`config.mk`:
```
export PLATFORM = asap7
export DESIGN_NAME = exu_seq
export DESIGN_NICKNAME = d
export VERILOG_FILES = /design/src/rtl/exu_seq.sv
export SDC_FILE = /design/constraint.sdc
export NUM_CORES = 2
export LEC_CHECK = 0
export BUFFER_PORTS_ARGS = -buffer_cell BUFx2_ASAP7_75t_R
export CAP_MARGIN = 20
export CORE_UTILIZATION = 46
export CORNER = BC
export CTS_CLUSTER_SIZE = 30
export DETAILED_ROUTE_END_ITERATION = 16
export GPL_ROUTABILITY_DRIVEN = 0
export PLACE_DENSITY = 0.67
export SYNTH_ARGS = -nofsm -noshare
export SYNTH_HDL_FRONTEND = slang
export SYNTH_SLANG_ARGS = --single-unit
```
`constraint.sdc`:
```
# times in ps, capacitances in fF
create_clock -name clk -period 660 [get_ports clk]
set_clock_uncertainty 5 [all_clocks]
set_input_delay 33 -clock clk [delete_from_list [all_inputs] [get_ports clk]]
set_output_delay 33 -clock clk [all_outputs]
set_load 2 [all_outputs]
```
`src/rtl/exu_seq.sv`:
```
// exu_seq: iterative sequencer for the RV M-extension operations (MUL/DIV class).
// It accepts one operation over in_valid/in_ready and computes it one bit per
// cycle: shift-add multiply or restoring divide on operand magnitudes, with the
// sign applied at the end. It then holds the result on out_valid/out_ready
// until the consumer takes it.
//
// Ports:
//   clk, rst_n          clock, asynchronous active-low reset
//   flush               synchronous abort; returns to IDLE on the next edge
//   in_valid/in_ready   operation handshake (in_ready = IDLE & ~flush)
//   in_op               funct3 (MUL, MULH, MULHSU, MULHU, DIV, DIVU, REM, REMU)
//   in_op1/in_op2       rs1/rs2 values
//   in_rd               destination tag, returned on out_rd
//   out_valid/out_ready result handshake
//   out_result/out_rd   result and its tag, held stable while in DONE
//   busy                high in CALC or DONE
//
// Build option: define EXU_SEQ_EARLY_ZERO_EN to make these operations finish
// on the fast path with a zero result: multiplies with a zero operand, and
// divides with a zero dividend and a nonzero divisor.
//
// state | meaning
// IDLE  | waiting for an operation
// CALC  | iterating, cnt_q counts down from W-1 to 0
// DONE  | result presented, waiting for out_ready
module exu_seq #(
  parameter int W     = 64,
  parameter int CNT_W = 7
) (
  input  logic         clk,
  input  logic         rst_n,
  input  logic         flush,
  input  logic         in_valid,
  output logic         in_ready,
  input  logic [2:0]   in_op,
  input  logic [W-1:0] in_op1,
  input  logic [W-1:0] in_op2,
  input  logic [4:0]   in_rd,
  output logic         out_valid,
  input  logic         out_ready,
  output logic [W-1:0] out_result,
  output logic [4:0]   out_rd,
  output logic         busy
);

  localparam logic [1:0] S_IDLE = 2'd0;
  localparam logic [1:0] S_CALC = 2'd1;
  localparam logic [1:0] S_DONE = 2'd2;

  localparam logic [W-1:0] INT_MIN = {1'b1, {(W-1){1'b0}}};

  logic [1:0]     state_q, state_d;
  logic [2:0]     op_q, op_d;
  logic [4:0]     rd_q, rd_d;
  logic           neg_q, neg_d;
  logic [W-1:0]   opnd_q, opnd_d;
  logic [2*W-1:0] acc_q, acc_d;
  logic [CNT_W-1:0] cnt_q, cnt_d;
  logic [W-1:0]   result_q, result_d;

  // Operand decode at accept time
  logic           in_div, s1_en, s2_en, sgn1, sgn2;
  logic [W-1:0]   mag1, mag2;
  logic           fast;
  logic [W-1:0]   fast_res;

  assign in_div = in_op[2];
  assign s1_en  = (in_op == 3'b001) | (in_op == 3'b010) |
                  (in_op == 3'b100) | (in_op == 3'b110);
  assign s2_en  = (in_op == 3'b001) | (in_op == 3'b100) | (in_op == 3'b110);
  assign sgn1   = s1_en & in_op1[W-1];
  assign sgn2   = s2_en & in_op2[W-1];
  assign mag1   = sgn1 ? -in_op1 : in_op1;
  assign mag2   = sgn2 ? -in_op2 : in_op2;

  always_comb begin
    fast     = 1'b0;
    fast_res = '0;
    if (in_div && in_op2 == '0) begin
      fast     = 1'b1;
      fast_res = in_op[1] ? in_op1 : '1;
    end else if (((in_op == 3'b100) || (in_op == 3'b110)) &&
                 in_op1 == INT_MIN && (&in_op2)) begin
      fast     = 1'b1;
      fast_res = in_op[1] ? '0 : in_op1;
    end
`ifdef EXU_SEQ_EARLY_ZERO_EN
    else if (!in_div && (in_op1 == '0 || in_op2 == '0)) begin
      fast     = 1'b1;
      fast_res = '0;
    end else if (in_div && in_op1 == '0) begin
      fast     = 1'b1;
      fast_res = '0;
    end
`endif
  end

  // One iteration. Multiply: acc = {partial, multiplier}, shifted right.
  // Divide: acc = {remainder, dividend/quotient}, shifted left.
  logic [W:0]     mul_sum, div_trial, div_diff;
  logic [2*W-1:0] acc_step, prod;
  logic [W-1:0]   quo, rem, fin_res;

  assign mul_sum   = {1'b0, acc_q[2*W-1:W]} + ({1'b0, opnd_q} & {(W+1){acc_q[0]}});
  assign div_trial = {acc_q[2*W-1:W], acc_q[W-1]};
  assign div_diff  = div_trial - {1'b0, opnd_q};

  always_comb begin
    if (op_q[2]) begin
      // Borrow out means the trial subtraction failed: restore.
      if (div_diff[W]) acc_step = {div_trial[W-1:0], acc_q[W-2:0], 1'b0};
      else             acc_step = {div_diff[W-1:0],  acc_q[W-2:0], 1'b1};
    end else begin
      acc_step = {mul_sum, acc_q[W-1:1]};
    end
  end

  // Negate the full 2W product before picking the half.
  assign prod = neg_q ? -acc_step : acc_step;
  assign quo  = acc_step[W-1:0];
  assign rem  = acc_step[2*W-1:W];

  always_comb begin
    if (op_q[2]) begin
      if (op_q[1]) fin_res = neg_q ? -rem : rem;
      else         fin_res = neg_q ? -quo : quo;
    end else begin
      fin_res = (op_q[1:0] == 2'b00) ? prod[W-1:0] : prod[2*W-1:W];
    end
  end

  always_comb begin
    state_d  = state_q;
    op_d     = op_q;
    rd_d     = rd_q;
    neg_d    = neg_q;
    opnd_d   = opnd_q;
    acc_d    = acc_q;
    cnt_d    = cnt_q;
    result_d = result_q;
    if (flush) begin
      state_d = S_IDLE;
    end else begin
      case (state_q)
        S_IDLE: begin
          if (in_valid) begin
            op_d   = in_op;
            rd_d   = in_rd;
            // Remainder takes the dividend's sign; everything else the XOR.
            neg_d  = (in_div && in_op[1]) ? sgn1 : (sgn1 ^ sgn2);
            opnd_d = in_div ? mag2 : mag1;
            acc_d  = {{W{1'b0}}, (in_div ? mag1 : mag2)};
            cnt_d  = CNT_W'(W - 1);
            if (fast) begin
              result_d = fast_res;
              state_d  = S_DONE;
            end else begin
              state_d  = S_CALC;
            end
          end
        end
        S_CALC: begin
          acc_d = acc_step;
          cnt_d = cnt_q - CNT_W'(1);
          if (cnt_q == '0) begin
            result_d = fin_res;
            state_d  = S_DONE;
          end
        end
        S_DONE: begin
          if (out_ready) state_d = S_IDLE;
        end
        default: state_d = S_IDLE;
      endcase
    end
  end

  always_ff @(posedge clk or negedge rst_n) begin
    if (!rst_n) begin
      state_q  <= S_IDLE;
      op_q     <= '0;
      rd_q     <= '0;
      neg_q    <= 1'b0;
      opnd_q   <= '0;
      acc_q    <= '0;
      cnt_q    <= '0;
      result_q <= '0;
    end else begin
      state_q  <= state_d;
      op_q     <= op_d;
      rd_q     <= rd_d;
      neg_q    <= neg_d;
      opnd_q   <= opnd_d;
      acc_q    <= acc_d;
      cnt_q    <= cnt_d;
      result_q <= result_d;
    end
  end

  assign in_ready   = (state_q == S_IDLE) & ~flush;
  assign out_valid  = (state_q == S_DONE);
  assign busy       = (state_q != S_IDLE);
  assign out_result = result_q;
  assign out_rd     = rd_q;

endmodule
```
== Word-level counts from Yosys, hierarchy flattened ==
Cells that the tools add are included.
Cells by class
  add/subtract/negate cells: 8
  eq/ne operators: 13
  muxes and demuxes: 33
  bitwise logic cells: 11
  reductions and logical operators: 16
Operators by type and width (number)
  $mux W64: 16
  $mux W128: 4
  $neg A64 Y64: 4
  $pmux W128 S2: 1
  $neg A128 Y128: 1
  $pmux W64 S2: 1
  $add A64 B65 Y65: 1
  $and A64 B65 Y65: 1
  $sub A65 B64 Y65: 1
  $eq A64 B64 Y1 const B: 1
  $logic_not A64 Y1: 1
  $reduce_and A64 Y1: 1
  $pmux W7 S2: 1
  $mux W2: 5
  $reduce_and A3 Y1: 3
  $logic_not A7 Y1: 1
  $mux W7: 1
  $sub A7 B1 Y7 const B: 1
  $eq A3 B3 Y1 const B: 2
  $ne A2 B2 Y1 const B: 3
  $ne A3 B3 Y1 const B: 2
  $pmux W2 S3: 1
  $or A1 B1 Y1: 5
  $reduce_and A5 Y1: 1
  other kinds (13): 22
Storage, ports and cells
  flip-flop bits (word level): 274
  input bits: 141
  logic and storage cells: 89

== Longest topological paths before layout ==
  word-level depth: 10
  gate-level depth with buffers: 28
  depth with buffers taken out: 20

== Worst setup path after synthesis ==
No wires, ideal clock.
  path type: flip-flop to flip-flop
  start: register acc_q[0]
  end: register result_q[63] (netlist: out_result[63])
  arrival time: 718.7 ps
  required time: 640.4 ps
  slack: -78.3 ps
  cell stages (with the launch flop): 29
  path buffers: 8
  period minus slack after synthesis: 738.3 ps
  cells stage by stage: DFFASRHQNx1 -> BUFx2 -> BUFx2 -> BUFx2 -> BUFx2 -> BUFx2 -> BUFx2 -> BUFx2 -> OR3x1 -> FAx1 -> INVx1 -> AO21x1 -> AO221x1 -> OA211x2 -> OA21x2 -> OR5x1 -> AND3x1 -> OA31x2 -> XNOR2x2 -> AO22x1 -> BUFx2 -> AND4x1 -> AND3x1 -> AND5x1 -> AO31x2 -> AND2x2 -> XNOR2x2 -> AO221x1 -> OA21x2
Between the ends
  longest elaborated chain between the ends: 9
  elaborated cells on any way between the ends: 15
  those cells by class: 4 x add/sub; 10 x mux; 1 x bitwise
RTL lines
  start, declared: RTL line 57  | logic [2*W-1:0] acc_q, acc_d;
  start signal, assigned: RTL line 185  | acc_q <= '0;
  start signal, assigned: RTL line 194  | acc_q <= acc_d;
  $and A64 B65 Y65: RTL line 104  | assign mul_sum = {1'b0, acc_q[2*W-1:W]} + ({1'b0, opnd_q} & {(W+1){acc_q[0]}});
  $add A64 B65 Y65: RTL line 104
  $mux W128 *: RTL line 109  | if (op_q[2]) begin
  $neg A128 Y128 (tied with other cells): RTL line 119  | assign prod = neg_q ? -acc_step : acc_step;
  $mux W128 (tied with other cells): RTL line 119
  $mux W64 (on tied branches): RTL line 128, 125
  $mux W64 *: RTL line 124  | if (op_q[2]) begin
  $mux W64 *: RTL line 165  | if (cnt_q == '0) begin
  $pmux W64 S2 *: RTL line 144  | case (state_q)
  end signal, assigned: RTL line 196  | result_q <= result_d;
  end, declared: RTL line 59  | logic [W-1:0] result_q, result_d;
Every way passes the cells marked *; elsewhere a longest branch is shown, timed or not. The select of a mux whose other input is x is not followed.
A chain may end at the register's enable or synchronous reset.

== Worst setup path after layout ==
  start: register acc_q[0]
  end: register result_q[60] (netlist: out_result[60])
Between the ends
  longest elaborated chain between the ends: 9
  elaborated cells on any way between the ends: 15
  those cells by class: 4 x add/sub; 10 x mux; 1 x bitwise
RTL lines (RTL line)
  $and A64 B65 Y65: 104
  $add A64 B65 Y65: 104
  $mux W128 *: 109
  $neg A128 Y128 / $neg A64 Y64 (equally long branches): 119, 125
  $mux W128 / $mux W64 (equally long branches): 119, 125
  $mux W64 (on tied branches): 128, 125
  $mux W64 *: 124
  $mux W64 *: 165
  $pmux W64 S2 *: 144
Marks and branches as above.

==> metrics.txt <==
final worst slack 16.0 ps; ys async rst share 1.00; Setup TNS 0 ps; placed instance area 662 sq um; vias in the first global route roughly 48000; Post-Syn Instances 5378; Main synth FF type DFFASRHQNx1; status complete, but fails checks; VDD IR-drop max around 5.1 mV; relative slew slack -0.265; DR iter-0 viols roughly 2100; Seq cells post-synth between 200 and 300; Root Driver BUFx8; post-route cell area roughly 680 sq um; wl on M2 around 7700 um; reg2reg end out_result[60]; final setup fails 0; FILL cells about 7400; Routed Antenna Nets 0; Max Cap Viol 0; Reg2Reg Setup Slack approximately 16 ps; Core Area ~1400 sq um; startpoint types flop; Detail Placement HPWL around 20000 um; CTS clk-pin slew, worst paths 15 ps; die height 39.2 um; Peak Freq around 1.6 GHz; gr usage total 0.183; Syn Std Cell Area 636 sq um; grt ovf 0; failing checks max-slew violations; largest net degree at the start of global routing 119; H-tree Lvls 1; CTS tree built; Max Slew Vio Count 75; # IOs approximately 210; Placement Rows approximately 140; vias per cell approximately 9.9; IO Port Bufs between 200 and 250; Area Growth Syn to Fin 6.42%; Worst-Margin Slew between 400 and 500 ps; Post-Layout Cell Count between 6000 and 7000; register area share after synthesis 0.163; final WL between 20000 and 25000 um; post-synth cell types 47; TritonRoute pass-1 iters 7; Crit. Startpoint acc_q[0]; slowest cell delay on critical path ~57 ps; crit path cell chain BUFx3 > INVx1 > BUFx3 > OA21x2 > OR3x1 > AO22x1 > OA211x2 > OA222x2 > OA211x2 > OA211x2 > AO221x1 > AO21x1 > NOR2x1 > AND4x1 > AND4x1 > OA211x2 > XNOR2x2 > AND2x2 > OA21x2 > OA22x2; CTS Buffer Depth 3; global-route wire length before repair around 33000 um; crit path max fanout 19; share of cells above drive strength 1 0.427; WL M4 between 4000 and 5000 um; most frequent CP cell OA211x2; Starting Density 0.463; Ant. Diodes 0; Final min period approximately 640 ps; worst slack, placed 33.2 ps; YS warnings 1; PwrDens roughly 16000 nW/um^2; R2R depth 20; Reg-to-Reg Start acc_q[0]; Clock Latency Late Sink 77 ps; CP Capture Type flop; clock sink count around 270; Leak roughly 0.44 uW; final hold vios 0; Worst setup endpoint out_result[60]; slowest library cell on the worst path INVx1; vias about 60000; M3 Wirelength 11400 um; Placed Cells around 6000; post-DR wirelength/cell slightly above 4 um; fin crit share 0.976; HP Class in2async; Nets between 5000 and 6000; arrival time at the worst endpoint about 700 ps; syn avg cell area around 0.12 sq um; DRC 0; CTS Buf Count 19; worst path required time approximately 710 ps; DIE AREA 1530 sq um; unrepaired setup endpoints after global routing no; Pwr Total 10700 uW; Die X about 39 um; WS Path Type reg2reg
-- metrics by stage --
stage                util  hold WS (ps)
global route        0.492          1.08
detailed placement  0.482          34.6
floorplan               -          11.1
CTS                 0.492         0.141
global placement    0.482          34.5
finish              0.492          5.71
-- how the worst min path moves through the flow --
stage              startpoint             end  slack [ps]
6_report                rst_n      opnd_q[28]           6
5_1_grt            in_op1[55]  out_result[55]           1
4_1_cts            in_op1[27]  out_result[27]         0.1
3_5_place_dp   out_result[14]  out_result[14]          35
3_3_place_gp   out_result[10]  out_result[10]          34
2_1_floorplan           rst_n        acc_q[0]          11
-- power by group --
group	leakage [uW]	internal, uW	switching (uW)	total (uW)
registers	0.0317	1010	400	1410
clock network	0.00720	289	285	574
logic	0.406	4130	4600	8730
total	0.445	5430	5290	10700
-- per-layer routing --
| metal | track usage | vias to the layer above | share of wire |
|---|---|---|---|
| M2 | 0.405 | 33200 | 0.31 |
| M3 | 0.357 | 6412 | 0.46 |
| M7 | 0 | - | 0 |
| M4 | 0.0857 | 714 | 0.18 |
| M5 | 0.0506 | 36 | 0.046 |
| M6 | 0.00180 | 0 | 0.0019 |
| M1 | - | 20000 | - |
-- critical path: cells and delay by family (launching register included) --
kind / cells / cell delay, ps
and+or+nand+nor: 5 / 125
buffers and inverters: 3 / 124
xor gates and xnor gates: 1 / 23
AOI/OAI and AO/OA: 11 / 273
DFF: 1 / 53
-- cell type report --
class | instances | area (sq um) | area share
Multi-Input combinational cell | 4356 | 487 | 0.720
Sequential cell | 274 | 104 | 0.154
Timing Repair Buffer | 503 | 41.1 | 0.0607
Inverter | 329 | 14.4 | 0.0214
Tie cell | 274 | 12.0 | 0.0177
Tap cell | 343 | 10.0 | 0.0148
Clock buffer | 24 | 6.50 | 0.00961
Clock inverter | 10 | 1.59 | 0.00235
-- registers in the layout (all words and copies together), names as in the netlist --
name / flops
acc_q: 128
opnd_q: 64
out_result: 64
cnt_q: 7
out_rd: 5
op_q: 3
state_q: 2
neg_q: 1
-- cells in the final DEF (no fill, tap or decap), drive strengths merged, types with 72 or more instances in the layout --
master and count:
AND4 142, OA211 268, NAND2 288, TIEHI 274, OAI21 89, OR3 228, XOR2 80, XNOR2 472
MAJ 72, AOI21 195, INV 336, NOR2 168, AND2 425, AO21 558, OA21 267, OR2 188
BUF 527, AND3 242, DFFASRHQN 274, AO221 83, OR4 97
-- cells in the mapped netlist, types with 96 or more instances --
| cell | count | area (sq um) |
|---|---|---|
| AND2x2 | 423 | 37.0 |
| AND3x1 | 242 | 21.2 |
| AND4x1 | 142 | 14.5 |
| AO21x1 | 558 | 48.8 |
| AOI21x1 | 195 | 22.7 |
| BUFx2 | 408 | 29.7 |
| DFFASRHQNx1 | 274 | 104 |
| INVx1 | 329 | 14.4 |
| NAND2x1 | 287 | 25.1 |
| NOR2x1 | 168 | 14.7 |
| OA211x2 | 268 | 31.3 |
| OA21x2 | 267 | 27.3 |
| OR2x2 | 188 | 16.4 |
| OR3x1 | 227 | 19.9 |
| OR4x1 | 96 | 9.80 |
| XNOR2x2 | 472 | 75.7 |
-- cell families after synthesis --
logic type	share of synthesized area
flops	0.163
other cells	0.0000688
compound gates	0.330
fa+ha+maj	0.0155
buf+inv	0.0708
simple gates	0.281
xor+xnor	0.139
-- repair_timing --
item,4_1_cts,5_1_grt
hold endpoints to repair,143,0
setup buffers,0,0
hold buffers,86,0
Power figures use the tool's default switching activity.
